--- config.mk ---
export PLATFORM = asap7
export DESIGN_NAME = tx_seq_mb
export DESIGN_NICKNAME = d
export VERILOG_FILES = /design/src/rtl/tx_seq_pkg.sv /design/src/rtl/byte_sel_mux.sv /design/src/rtl/tx_seq_mb.sv
export SDC_FILE = /design/constraint.sdc
export NUM_CORES = 1
export LEC_CHECK = 0
export BUFFER_PORTS_ARGS = -buffer_cell BUFx2_ASAP7_75t_R
export CAP_MARGIN = 20
export CORE_ASPECT_RATIO = 0.9
export CORE_MARGIN = 1
export CORE_UTILIZATION = 55
export CORNER = TC
export CTS_BUF_LIST = BUFx16f_ASAP7_75t_R
export CTS_CLUSTER_SIZE = 12
export DETAILED_ROUTE_END_ITERATION = 10
export PLACE_DENSITY = 0.85
export SLEW_MARGIN = 20
export SYNTH_ARGS = -nofsm -noshare
export SYNTH_HDL_FRONTEND = slang
export SYNTH_SLANG_ARGS = --single-unit
--- constraint.sdc ---
# times in ps, capacitances in fF
create_clock -name clk -period 430 [get_ports clk]
set_input_delay 43 -clock clk [delete_from_list [all_inputs] [get_ports clk]]
set_output_delay 43 -clock clk [all_outputs]
set_load 2 [all_outputs]
--- src/rtl/tx_seq_pkg.sv ---
// rtl/tx_seq_pkg.sv - shared types and helpers for the multi-byte transmit sequencer
package tx_seq_pkg;

   typedef enum logic {
      IDLE = 1'b0,
      XMIT = 1'b1
   } state_e;

   // Index width for a word of n bytes; a single-byte word still needs one bit.
   function automatic int idx_width(input int n);
      return (n <= 1) ? 1 : $clog2(n);
   endfunction

endpackage

--- src/rtl/byte_sel_mux.sv ---
// rtl/byte_sel_mux.sv - combinational byte selector: word and byte index in, one byte out
module byte_sel_mux #(
   parameter int NUM_BYTES = 2,
   parameter int BYTE_W    = 8,
   parameter int IW        = 1
) (
   input  logic [NUM_BYTES*BYTE_W-1:0] word_i,
   input  logic [IW-1:0]               idx_i,
   output logic [BYTE_W-1:0]           byte_o
);

   // Explicit compare per lane keeps out-of-range indices at zero instead of X.
   always_comb begin
      byte_o = '0;
      for (int k = 0; k < NUM_BYTES; k++) begin
         if (idx_i == IW'(k)) begin
            byte_o = word_i[k*BYTE_W +: BYTE_W];
         end
      end
   end

endmodule

--- src/rtl/tx_seq_mb.sv ---
// rtl/tx_seq_mb.sv - multi-byte transmit sequencer feeding serial8 one byte at a time
module tx_seq_mb
   import tx_seq_pkg::*;
#(
   parameter int NUM_BYTES = 2,
   parameter int BYTE_W    = 8
) (
   input  logic                                  clk,
   input  logic                                  rst,
   input  logic                                  trmt,
   input  logic [NUM_BYTES*BYTE_W-1:0]           tx_data,
   input  logic                                  lsb_first,
   input  logic                                  byte_sent,
   output logic                                  send_byte,
   output logic [BYTE_W-1:0]                     tx_byte,
   output logic [idx_width(NUM_BYTES)-1:0]       byte_idx,
   output logic                                  busy,
   output logic                                  tx_done
);

   localparam int            IW   = idx_width(NUM_BYTES);
   localparam logic [IW-1:0] LAST = IW'(NUM_BYTES - 1);
   localparam logic [IW-1:0] ONE  = IW'(1);

   state_e                        state_q, state_d;
   logic [IW-1:0]                 cnt_q, cnt_d;
   logic [NUM_BYTES*BYTE_W-1:0]   data_q, data_d;
   logic                          lsb_q, lsb_d;

   logic [NUM_BYTES*BYTE_W-1:0]   sel_word;
   logic                          sel_lsb;
   logic [IW-1:0]                 sel_cnt;
   logic                          send_raw, done_raw;

   always_ff @(posedge clk or posedge rst) begin
      if (rst) begin
         state_q <= IDLE;
         cnt_q   <= '0;
         data_q  <= '0;
         lsb_q   <= 1'b0;
      end else begin
         state_q <= state_d;
         cnt_q   <= cnt_d;
         data_q  <= data_d;
         lsb_q   <= lsb_d;
      end
   end

   always_comb begin
      state_d  = state_q;
      cnt_d    = cnt_q;
      data_d   = data_q;
      lsb_d    = lsb_q;
      send_raw = 1'b0;
      done_raw = 1'b0;
      sel_word = data_q;
      sel_lsb  = lsb_q;
      sel_cnt  = cnt_q;
      case (state_q)
         IDLE: begin
            // Present the live word so byte 0 of the order is valid alongside trmt.
            sel_word = tx_data;
            sel_lsb  = lsb_first;
            sel_cnt  = '0;
            if (trmt) begin
               send_raw = 1'b1;
               data_d   = tx_data;
               lsb_d    = lsb_first;
               cnt_d    = '0;
               state_d  = XMIT;
            end
         end
         XMIT: begin
            if (byte_sent) begin
               if (cnt_q != LAST) begin
                  send_raw = 1'b1;
                  sel_cnt  = cnt_q + ONE;
                  cnt_d    = cnt_q + ONE;
               end else begin
                  done_raw = 1'b1;
                  cnt_d    = '0;
                  if (trmt) begin
                     send_raw = 1'b1;
                     sel_word = tx_data;
                     sel_lsb  = lsb_first;
                     sel_cnt  = '0;
                     data_d   = tx_data;
                     lsb_d    = lsb_first;
                  end else begin
                     state_d = IDLE;
                  end
               end
            end
         end
         default: state_d = IDLE;
      endcase
   end

   // Pulses are Mealy, so they must be forced low while reset is held.
   assign send_byte = send_raw & ~rst;
   assign tx_done   = done_raw & ~rst;
   assign busy      = (state_q == XMIT);
   assign byte_idx  = sel_lsb ? sel_cnt : (LAST - sel_cnt);

   byte_sel_mux #(
      .NUM_BYTES (NUM_BYTES),
      .BYTE_W    (BYTE_W),
      .IW        (IW)
   ) u_sel (
      .word_i (sel_word),
      .idx_i  (byte_idx),
      .byte_o (tx_byte)
   );

endmodule

# ---- Word-level counts from Yosys, hierarchy flattened
# Cells that the tools add are included.
# Widths: inputs -> output; s select.
dict set report op_classes {
  add_sub_neg 2
  eq_ne 2
  mux 29
  bitwise_logic 4
  n_reduce_logical 1
}
# operator n
set ops {}
lappend ops {{$pmux 16 s2} 2}
lappend ops {{$mux 16} 3}
lappend ops {{$mux 1} 17}
lappend ops {{$pmux 1 s2} 6}
lappend ops {{$mux 8} 1}
lappend ops {{$ne 2x2->1 const B} 2}
lappend ops {{$and 1x1->1} 2}
lappend ops {{$not 1->1} 2}
lappend ops {{$reduce_and 2->1} 1}
lappend ops {{$add 1x1->1 const B} 1}
lappend ops {{$sub 1x1->1 const A} 1}
dict set report totals {
  reg_bits 19
  wordCells 42
}

# ---- Logic depth before layout (Yosys ltp)
# Gate-level depths: netlist of the first run.
dict set report logic_depth {
  depth_word 7
  mapped_depth 8
  depth_no_buf 6
}

# ---- Modules after synthesis
# A second synthesis of the first run with hierarchy kept.
dict set report unflattened {
  hier_cells 149
  hier_area_um2 18.415
}
# mod instances cells_each area_each_um2 seq_area_each_um2
set modules_own_cells {}
lappend modules_own_cells {tx_seq_mb 1 132 16.840 7.203}
lappend modules_own_cells {byte_sel_mux 1 17 1.575 0.000}

# ---- Least setup slack after synthesis of the first run
# Ideal clock, no wire load.
dict set report synth_path {
  path_kind {register -> output}
  startpoint {register state_q, in the netlist busy}
  endpoint {output port tx_byte[0]}
  arrival_time_ps 227.4
  path_slack_ps 159.6
  path_stages_with_launch 8
  cell_sequence {DFFASRHQNx1 -> BUFx12f -> INVx8 -> OA31x2 -> OA22x2 -> INVx5 -> OA211x2 -> NOR2x2}
}
dict set report synth_via {
  elab_chain_cells 5
}
# element line_no
set synth_lines {}
lappend synth_lines {{start: declaration} tx_seq_mb.sv:25} ;# state_e state_q, state_d;
lappend synth_lines {{start signal: assignment} tx_seq_mb.sv:42} ;# state_q <= state_d;
lappend synth_lines {{$not 1->1} --}
lappend synth_lines {{$pmux 1 s2} tx_seq_mb.sv:59} ;# case (state_q)
lappend synth_lines {{$sub 1x1->1} tx_seq_mb.sv:103} ;# assign byte_idx = sel_lsb ? sel_cnt : (LAST - sel_cnt);
lappend synth_lines {{$mux 1 (*)} tx_seq_mb.sv:103}
lappend synth_lines {{net byte_idx} tx_seq_mb.sv:16} ;# output logic [idx_width(NUM_BYTES)-1:0] byte_idx,
lappend synth_lines {{$mux 8 (*)} byte_sel_mux.sv:16} ;# if (idx_i == IW'(k)) begin
lappend synth_lines {{end: declaration} tx_seq_mb.sv:15} ;# output logic [BYTE_W-1:0] tx_byte,
# The timed path passes the listed nets; every way through them passes the cells marked *.

# ---- Worst setup path after layout of the first run
dict set report layout_path {
  startpoint {register state_q, in the netlist busy}
  endpoint {output port tx_byte[4]}
}
dict set report layout_via {
  elab_chain_cells 5
}
# element line_no
set layout_lines {}
lappend layout_lines {{$not 1->1} --}
lappend layout_lines {{$pmux 1 s2} tx_seq_mb.sv:59}
lappend layout_lines {{$sub 1x1->1} tx_seq_mb.sv:103}
lappend layout_lines {{$mux 1} tx_seq_mb.sv:103}
lappend layout_lines {{$mux 8 (*)} byte_sel_mux.sv:16}
# Every way passes the cells marked *; elsewhere a longest branch is shown, timed or not.

==> flow_summary.yaml, run 1 <==
run_status:
  status: "finished clean"
drt:
  dr.pass1.iters: 2
  wl_m3_um: 164
  via_per_inst: 6.17
  routedWlPerCell_um: 1.54
  dr_wl_m4_um: 20
  via_count: 1314
  drtIter0Drc: 65
  antenna_left: 0
  drc_errors: 0
  wl_um: 329
  wirelength_m2_um: 127
clock_tree:
  cts_setup_buffers: 0
  cts_resized: 0
  htreeDepth: 1
  cts_root_buffer: "BUFx16f"
  postCtsHoldBufs: 0
  cts_tree: "built"
  clock_sink_count: 19
  insertion_delay_ps: 37
  clk_pin_slew_worst_paths_ps: 11
  cts_buffer_depth: 2
  cts_buffers: 3
cells_and_area:
  area_growth_pct: 21.8
  design_area_sq_um: 22.5
  antennaDiodeCount: 0
  drive_above_1_share: 0.405
  layout_common_cells: "32 x BUFx2, 20 x AO21x1, 19 x DFFASRHQNx1, 19 x TIEHIx1, 17 x NOR2x1"
  post-route-util: 0.690
  layout_commonest_cell: "BUFx2"
  nNetsFinal: 195
die:
  initial_core_util: 0.566
  die_height_um: 7.50
  coreArea_sq_um: 32.7
  dieArea_sq_um: 60.8
  io_pins: 33
  die_w_um: 8.11
  rows: 20
worst_hold_path:
  holdPathEnd: "data_q[12]"
  worstHoldStart: "tx_data[12]"
  hold_class: "in2reg"
  min_delay_path_depth: 2
logic_synthesis:
  synth_seq_cells: 19
  synth.avg_cell_area_sq_um: 0.143
  ys_warn_count: 1
  seq_area_frac_synth: 0.390
  synth_area_sq_um: 18.5
  synth.distinct_cells: 27
  syn_inst: 129
sta:
  max_slew_margin: 0.489
  drv_slew: 0
  setup_viol: 0
  setup-tns-final_ps: 0
  worst_slack_ps: 50.0
  finalCriticalPeriod_ps: 380
  fin_crit_sh: 0.884
  skew_ps: 1.92
  hold-worst-slack_ps: 30.0
  rsz0062_at_grt: "no"
  tightest_slew_ps: 163
  finalHoldViolCount: 0
  max_clock_freq_mhz: 2630
placed_design:
  placedInstanceArea_sq_um: 21.5
  port_buffers: 32
  gp_congestion: 0.493
  post-place-ws_ps: 92.7
  hpwl_um: 248
grt:
  grt_pass1_vias: 1307
  grt_first_pass_wirelength_um: 562
  grt_max_degree: 35
  grt.total_usage: 0.0706
  gr-total-overflow: 0
critical_path:
  rr_startpoint: "cnt_q"
  r2r_slack_ps: 144
  cp.required_ps: 387
  end_kind: "primary output"
  r2r-end: "data_q[11]"
  start_kind: "flip-flop"
  r2r_cells: 5
  critPathMaxFanout: 31
  crit_type: "reg2out"
  cp.arrival_ps: 337
pwr:
  power_leakage_uw: 0.0148
  peakVddDrop_v: 0.00416
  p_switching_uw: 150
  combPwrFrac: 0.544
  seq_power_share: 0.281
  switching_share: 0.380
  internal_power_uw: 245
  pwr-share-clk: 0.175
  p_per_area_nw_per_um2: 17500
flow_run:
  max-cap-violations: 0
-- through the flow --
step | power [uW] | std cells
after CTS | 396 | 213
after floorplan | 294 | 147
after detailed placement | 326 | 209
after global placement | 322 | 209
final | 395 | 213
after global routing | 408 | 213
-- critical path, cell delays in order (launching register included) --
cell and delay (ps):
DFFASRHQNx1 99, AO31x2 99, AND2x2 39, OA21x2 21
AO21x1 15, BUFx2 21
-- metal layers --
metal  part of all wire  track usage
M2                 0.39        0.154
M3                 0.50        0.146
M4                0.061       0.0190
M5                0.052       0.0270
M6                    0            0
M7                    0            0
-- cell usage after synthesis --
library cell / number / area share
NAND2x1: 15 / 0.071
INVx5: 1 / 0.0055
INVx2: 1 / 0.0032
BUFx4f: 1 / 0.0063
AOI21x1: 1 / 0.0063
BUFx2: 4 / 0.016
DFFASRHQNx1: 19 / 0.39
INVx1: 6 / 0.014
INVx8: 1 / 0.0079
OR4x1: 1 / 0.0055
BUFx12f: 1 / 0.014
XOR2x1: 1 / 0.0095
BUFx6f: 4 / 0.032
AOI211x1: 1 / 0.0095
OA31x2: 1 / 0.012
OA21x2: 3 / 0.017
AO31x2: 1 / 0.013
NOR2x2: 7 / 0.055
AND2x2: 3 / 0.014
AND3x1: 1 / 0.0047
OA211x2: 15 / 0.095
OAI21x1: 1 / 0.0063
XNOR2x2: 1 / 0.0087
TIEHIx1: 1 / 0.0024
AO21x1: 20 / 0.095
NOR2x1: 17 / 0.080
OA22x2: 1 / 0.0079
-- flip-flops by register name, indices dropped and copies added, names as in the netlist --
signal	cells
busy	1
data_q	16
lsb_q	1
cnt_q	1
-- cells by family (layout without fill, tap and decap cells) --
logic type      after synthesis  after routing  share of synthesized area
compound gates               44             44                      0.260
flops                        19             19                      0.390
buf+inv                      19             45                     0.0986
xor+xnor                      2              2                     0.0181
other cells                   1             19                    0.00237
simple gates                 44             44                      0.231
-- power by group through the flow --
stage	logic [uW]	clock network [uW]	registers, uW
2_1_floorplan	189	0	104
3_3_place_gp	212	0	110
3_5_place_dp	215	0	112
4_1_cts	216	69.0	111
5_1_grt	224	70.6	113
6_report	215	69.3	111
-- layout make-up --
cell class              instances  area (sq um)
fillers                       162          10.1
multi-input cells              90          9.42
flip-flops and latches         19          7.20
repair buffers                 32          2.33
well taps                      40          1.17
clock buffers                   3         0.962
tie cells                      19         0.831
inverters                       9         0.569
clock inverters                 1        0.0437
-- worst max path at each step --
stage,start,endpoint,slack (ps)
after floorplan,busy,tx_byte[0],160
after global placement,busy,tx_byte[4],97
after detailed placement,busy,tx_byte[1],93
after CTS,busy,tx_byte[1],53
after global routing,busy,tx_byte[2],44
final,busy,tx_byte[4],50
No activity file was read; power rests on OpenSTA's default activity.
==> run 2: changes to the inputs <==
- CORE_ASPECT_RATIO: 0.9 -> 2
==> run 2 against run 1 <==
Register-to-register slack is essentially flat. Setup slack better by 2.4 ps. Worst hold slack better by 1.2 ps. Total power fell by 0.61%. Combinational power about the same. Final area grew 2.6%. Global-route usage is 0.27 points lower. Routed wire length fell by 3.0%. Largest power group unchanged.
==> flow_summary.yaml, run 2 (synthesized netlist as in run 1, its figures left out) <==
run_status:
  status: "finished clean"
drt:
  drtIter0Drc: 24
  via_count: 1287
  via_per_inst: 5.52
  antenna_left: 0
  wl_um: 319
  routedWlPerCell_um: 1.37
  dr.pass1.iters: 3
  drc_errors: 0
clock_tree:
  clock_sink_count: 19
  cts_setup_buffers: 0
  cts_tree: "built"
  cts_root_buffer: "BUFx16f"
  htreeDepth: 1
  insertion_delay_ps: 36
  postCtsHoldBufs: 0
  cts_buffer_depth: 2
  cts_resized: 0
  clk_pin_slew_worst_paths_ps: 10
  cts_buffers: 3
placed_design:
  gp_congestion: 0.499
  hpwl_um: 234
  dp_cells: 229
  port_buffers: 32
sta:
  skew_ps: 1.33
  setup_viol: 0
  max_slew_margin: 0.471
  finalHoldViolCount: 0
  fin_crit_sh: 0.878
  drv_slew: 0
  max_clock_freq_mhz: 2650
  setup-tns-final_ps: 0
  tightest_slew_ps: 169
  rsz0062_at_grt: "no"
  finalCriticalPeriod_ps: 378
pwr:
  power_leakage_uw: 0.0148
  p_per_area_nw_per_um2: 17000
  peakVddDrop_v: 0.00547
  power_uw: 392
cells_and_area:
  fillCellCount: 187
  largest_register: "data_q"
  largest_reg_flops: 16
  instances_no_fill: 233
  drive_above_1_share: 0.405
  multiInputGateArea_sq_um: 9.42
  layout_common_cells: "32 x BUFx2, 20 x AO21x1, 19 x DFFASRHQNx1, 19 x TIEHIx1, 17 x NOR2x1"
  post-route-util: 0.704
  area_growth_pct: 25.0
  layout_commonest_cell: "BUFx2"
  nNetsFinal: 195
  antennaDiodeCount: 0
  final-seq-area_sq_um: 7.20
die:
  initial_core_util: 0.564
  die_height_um: 10.2
  coreArea_sq_um: 32.8
  die_w_um: 6.10
  rows: 30
  io_pins: 33
  dieArea_sq_um: 62.2
worst_hold_path:
  hold_class: "in2reg"
critical_path:
  crit_type: "reg2out"
  cp.arrival_ps: 335
  end_kind: "primary output"
  start_kind: "flip-flop"
  cp.required_ps: 387
  critPathMaxFanout: 31
grt:
  grt.total_usage: 0.0678
  grt_pass1_vias: 1304
  grt_first_pass_wirelength_um: 536
  gr-total-overflow: 0
  grt_max_degree: 35
flow_run:
  max-cap-violations: 0
-- run 2: per-stage QoR --
| stage | hold WS (ps) | cell area [sq um] | worst slack [ps] |
|---|---|---|---|
| 2_1_floorplan | 50.9 | 19.3 | 160 |
| 3_3_place_gp | 70.2 | 22.1 | 97.7 |
| 3_5_place_dp | 70.0 | 22.1 | 92.8 |
| 4_1_cts | 30.9 | 23.1 | 53.9 |
| 5_1_grt | 31.0 | 23.1 | 44.7 |
| 6_report | 31.3 | 23.1 | 52.4 |
-- run 2: final cells by class --
class | instances | area share
Multi-Input combinational cell | 90 | 0.408
Sequential cell | 19 | 0.312
Timing Repair Buffer | 32 | 0.101
Tap cell | 60 | 0.0757
Clock buffer | 3 | 0.0416
Tie cell | 19 | 0.0360
Inverter | 9 | 0.0246
Clock inverter | 1 | 0.00189
-- run 2: final timing paths --
kind | slack, ps | endpoint | start | depth (start not counted)
hold reg to reg | 75 | data_q[4] | data_q[4] | 2
min in group asynchronous | 50 | busy | rst | 2
setup reg to reg | 144 | data_q[6] | cnt_q | 5
hold / removal | 31 | data_q[7] | tx_data[7] | 2
max in group asynchronous | 351 | data_q[2] | rst | 2
setup / recovery | 52 | tx_byte[6] | busy | 5
-- run 2: critical path, stage by stage, from the launching register on --
cell         delay, ps
DFFASRHQNx1         99
AO31x2              99
NAND2x1             17
OA211x2             45
NOR2x2              11
BUFx2               21
-- run 2: report_power, final --
group | switching (uW) | leakage (uW) | internal, uW
logic | 105 | 0.00992 | 108
clock network | 19.6 | 0.00156 | 48.7
registers | 23.4 | 0.00330 | 88.0
-- run 2: routing by layer --
metal	routed length (um)	vias to the layer above	GRT usage
M5	17	0	0.0329
M7	0	-	0
M1	-	499	-
M2	110	707	0.134
M6	0	0	0
M3	164	60	0.139
M4	27	21	0.0256
==> run 3: changes to the inputs <==
- GPL_TIMING_DRIVEN: unset -> 0
==> run 3 against run 2 <==
Utilization rose by 3.6 points. Final area rose by 5.2%. Critical path type unchanged. Clock power rose by 2%. Total power rose by 4.4%. Fmax rose by 11%. Setup slack improved by 37 ps. Largest cell class unchanged. Sequential power fell by 5%. Highest routed layer unchanged.
==> flow_summary.yaml, run 3 (synthesized netlist as in run 1, its figures left out) <==
die:
  io_pins: 33
  coreArea_sq_um: 32.8
  rows: 30
  initial_core_util: 0.564
  dieArea_sq_um: 62.2
  die_height_um: 10.2
  die_w_um: 6.10
clock_tree:
  cts_resized: 0
  cts_buffer_depth: 2
  cts_tree: "built"
  clock_sink_count: 19
  postCtsHoldBufs: 0
  cts_buffers: 3
  insertion_delay_ps: 36
  htreeDepth: 1
  clk_pin_slew_worst_paths_ps: 10
  cts_setup_buffers: 0
  cts_root_buffer: "BUFx16f"
pwr:
  p_switching_uw: 153
  peakVddDrop_v: 0.00501
  internal_power_uw: 256
  power_leakage_uw: 0.0168
  switching_share: 0.374
  power_uw: 409
  pwr-share-clk: 0.170
  p_per_area_nw_per_um2: 16800
  combPwrFrac: 0.570
  seq_power_share: 0.259
grt:
  grt_use_m2: 0.155
  grt.total_usage: 0.0748
  grtUsagem3: 0.148
  grt_first_pass_wirelength_um: 575
  gr-total-overflow: 0
  grt_max_degree: 21
  m4_usage: 0.0321
  grt_pass1_vias: 1340
  gr-max-usage-layer: "M2"
cells_and_area:
  layout_commonest_cell: "BUFx2"
  design_area_sq_um: 24.3
  antennaDiodeCount: 0
  post-route-util: 0.741
  layout_common_cells: "35 x BUFx2, 20 x AO21x1, 19 x DFFASRHQNx1, 19 x TIEHIx1, 17 x NOR2x1"
  final-seq-area_sq_um: 7.20
  nNetsFinal: 204
  area_growth_pct: 31.5
  largest_reg_flops: 16
  drive_above_1_share: 0.440
  largest_register: "data_q"
  multiInputGateArea_sq_um: 9.42
  fillCellCount: 176
flow_run:
  max-cap-violations: 0
sta:
  setup-tns-final_ps: 0
  setup_viol: 0
  skew_ps: 1.75
  rsz0062_at_grt: "no"
  tightest_slew_ps: 171
  drv_slew: 0
  finalHoldViolCount: 0
  finalCriticalPeriod_ps: 341
  fin_crit_sh: 0.793
  max_clock_freq_mhz: 2930
  max_slew_margin: 0.467
critical_path:
  cp_top_family: "compound AO/OA/AOI/OAI gates"
  end_kind: "primary output"
  critPathMaxFanout: 9
  cp.arrival_ps: 298
  start_kind: "flip-flop"
  crit_buf_inv: 4
  path_cells: "BUFx12f -> INVx8 -> OA31x2 -> OA22x2 -> INVx5 -> OA211x2 -> NOR2x2 -> BUFx2"
  crit_slowest_cell: "DFFASRHQNx1"
  crit_type: "reg2out"
  cp.required_ps: 387
  cpPeakStageDelay_ps: 66
run_status:
  status: "finished clean"
drt:
  via_count: 1370
  routedWlPerCell_um: 1.42
  wl_um: 344
  drtIter0Drc: 45
  via_per_inst: 5.66
  dr.pass1.iters: 2
  drc_errors: 0
  antenna_left: 0
worst_hold_path:
  hold_class: "in2reg"
placed_design:
  hpwl_um: 258
  placedInstanceArea_sq_um: 23.3
  gp_congestion: 0.495
  port_buffers: 31
## run 3: changes by cell type in the layout (fill, tap and decap cells not counted)
cell | before | now
INVx2 | 1 | 2
BUFx6f | 0 | 4
BUFx2 | 32 | 35
INVx1 | 7 | 6
BUFx4f | 0 | 1
BUFx12f | 0 | 1
## run 3: power by group through the flow
| stage | combinational, uW | clock, uW | sequential, uW |
|---|---|---|---|
| floorplan | 189 | 0 | 104 |
| global placement | 232 | 0 | 106 |
| detailed placement | 234 | 0 | 107 |
| CTS | 235 | 70.1 | 106 |
| global route | 244 | 71.8 | 108 |
| finish | 234 | 69.7 | 106 |
## run 3: worst register-to-register path, stage delays in order (launching register included)
cell and delay [ps]:
DFFASRHQNx1 58, BUFx6f 26, INVx2 12, AND2x2 23, OA21x2 23, BUFx6f 21
BUFx2 35, OA21x2 29
## run 3: final timing paths
path	from	endpoint	slack (ps)	cells past startpoint
max	busy	tx_byte[7]	89	8
min	tx_data[13]	data_q[13]	31	2
max reg2reg	cnt_q	data_q[4]	187	7
min reg2reg	data_q[13]	data_q[13]	75	2
max in group asynchronous	rst	data_q[1]	350	2
min in group asynchronous	rst	cnt_q	49	2
## run 3: layout make-up
type | count | share of cell area
inverters | 9 | 0.0234
multi-input cells | 90 | 0.388
repair buffers | 31 | 0.0930
well taps | 60 | 0.0720
clock inverters | 1 | 0.00240
tie cells | 19 | 0.0342
flip-flops and latches | 19 | 0.296
plain buffers | 10 | 0.0516
clock buffers | 3 | 0.0396
## run 3: metrics by stage
stage	std cells	hold WS [ps]	worst slack (ps)
final	242	30.7	89.0
after global routing	242	31.1	83.6
after CTS	242	30.7	90.5
after detailed placement	238	70.0	131
after global placement	238	69.6	131
after floorplan	147	50.9	160
## run 3: metal layers
layer	wire, um	vias up
M7	0	-
M6	0	0
M5	17	0
M4	44	20
M3	176	98
M2	106	735
M1	-	517
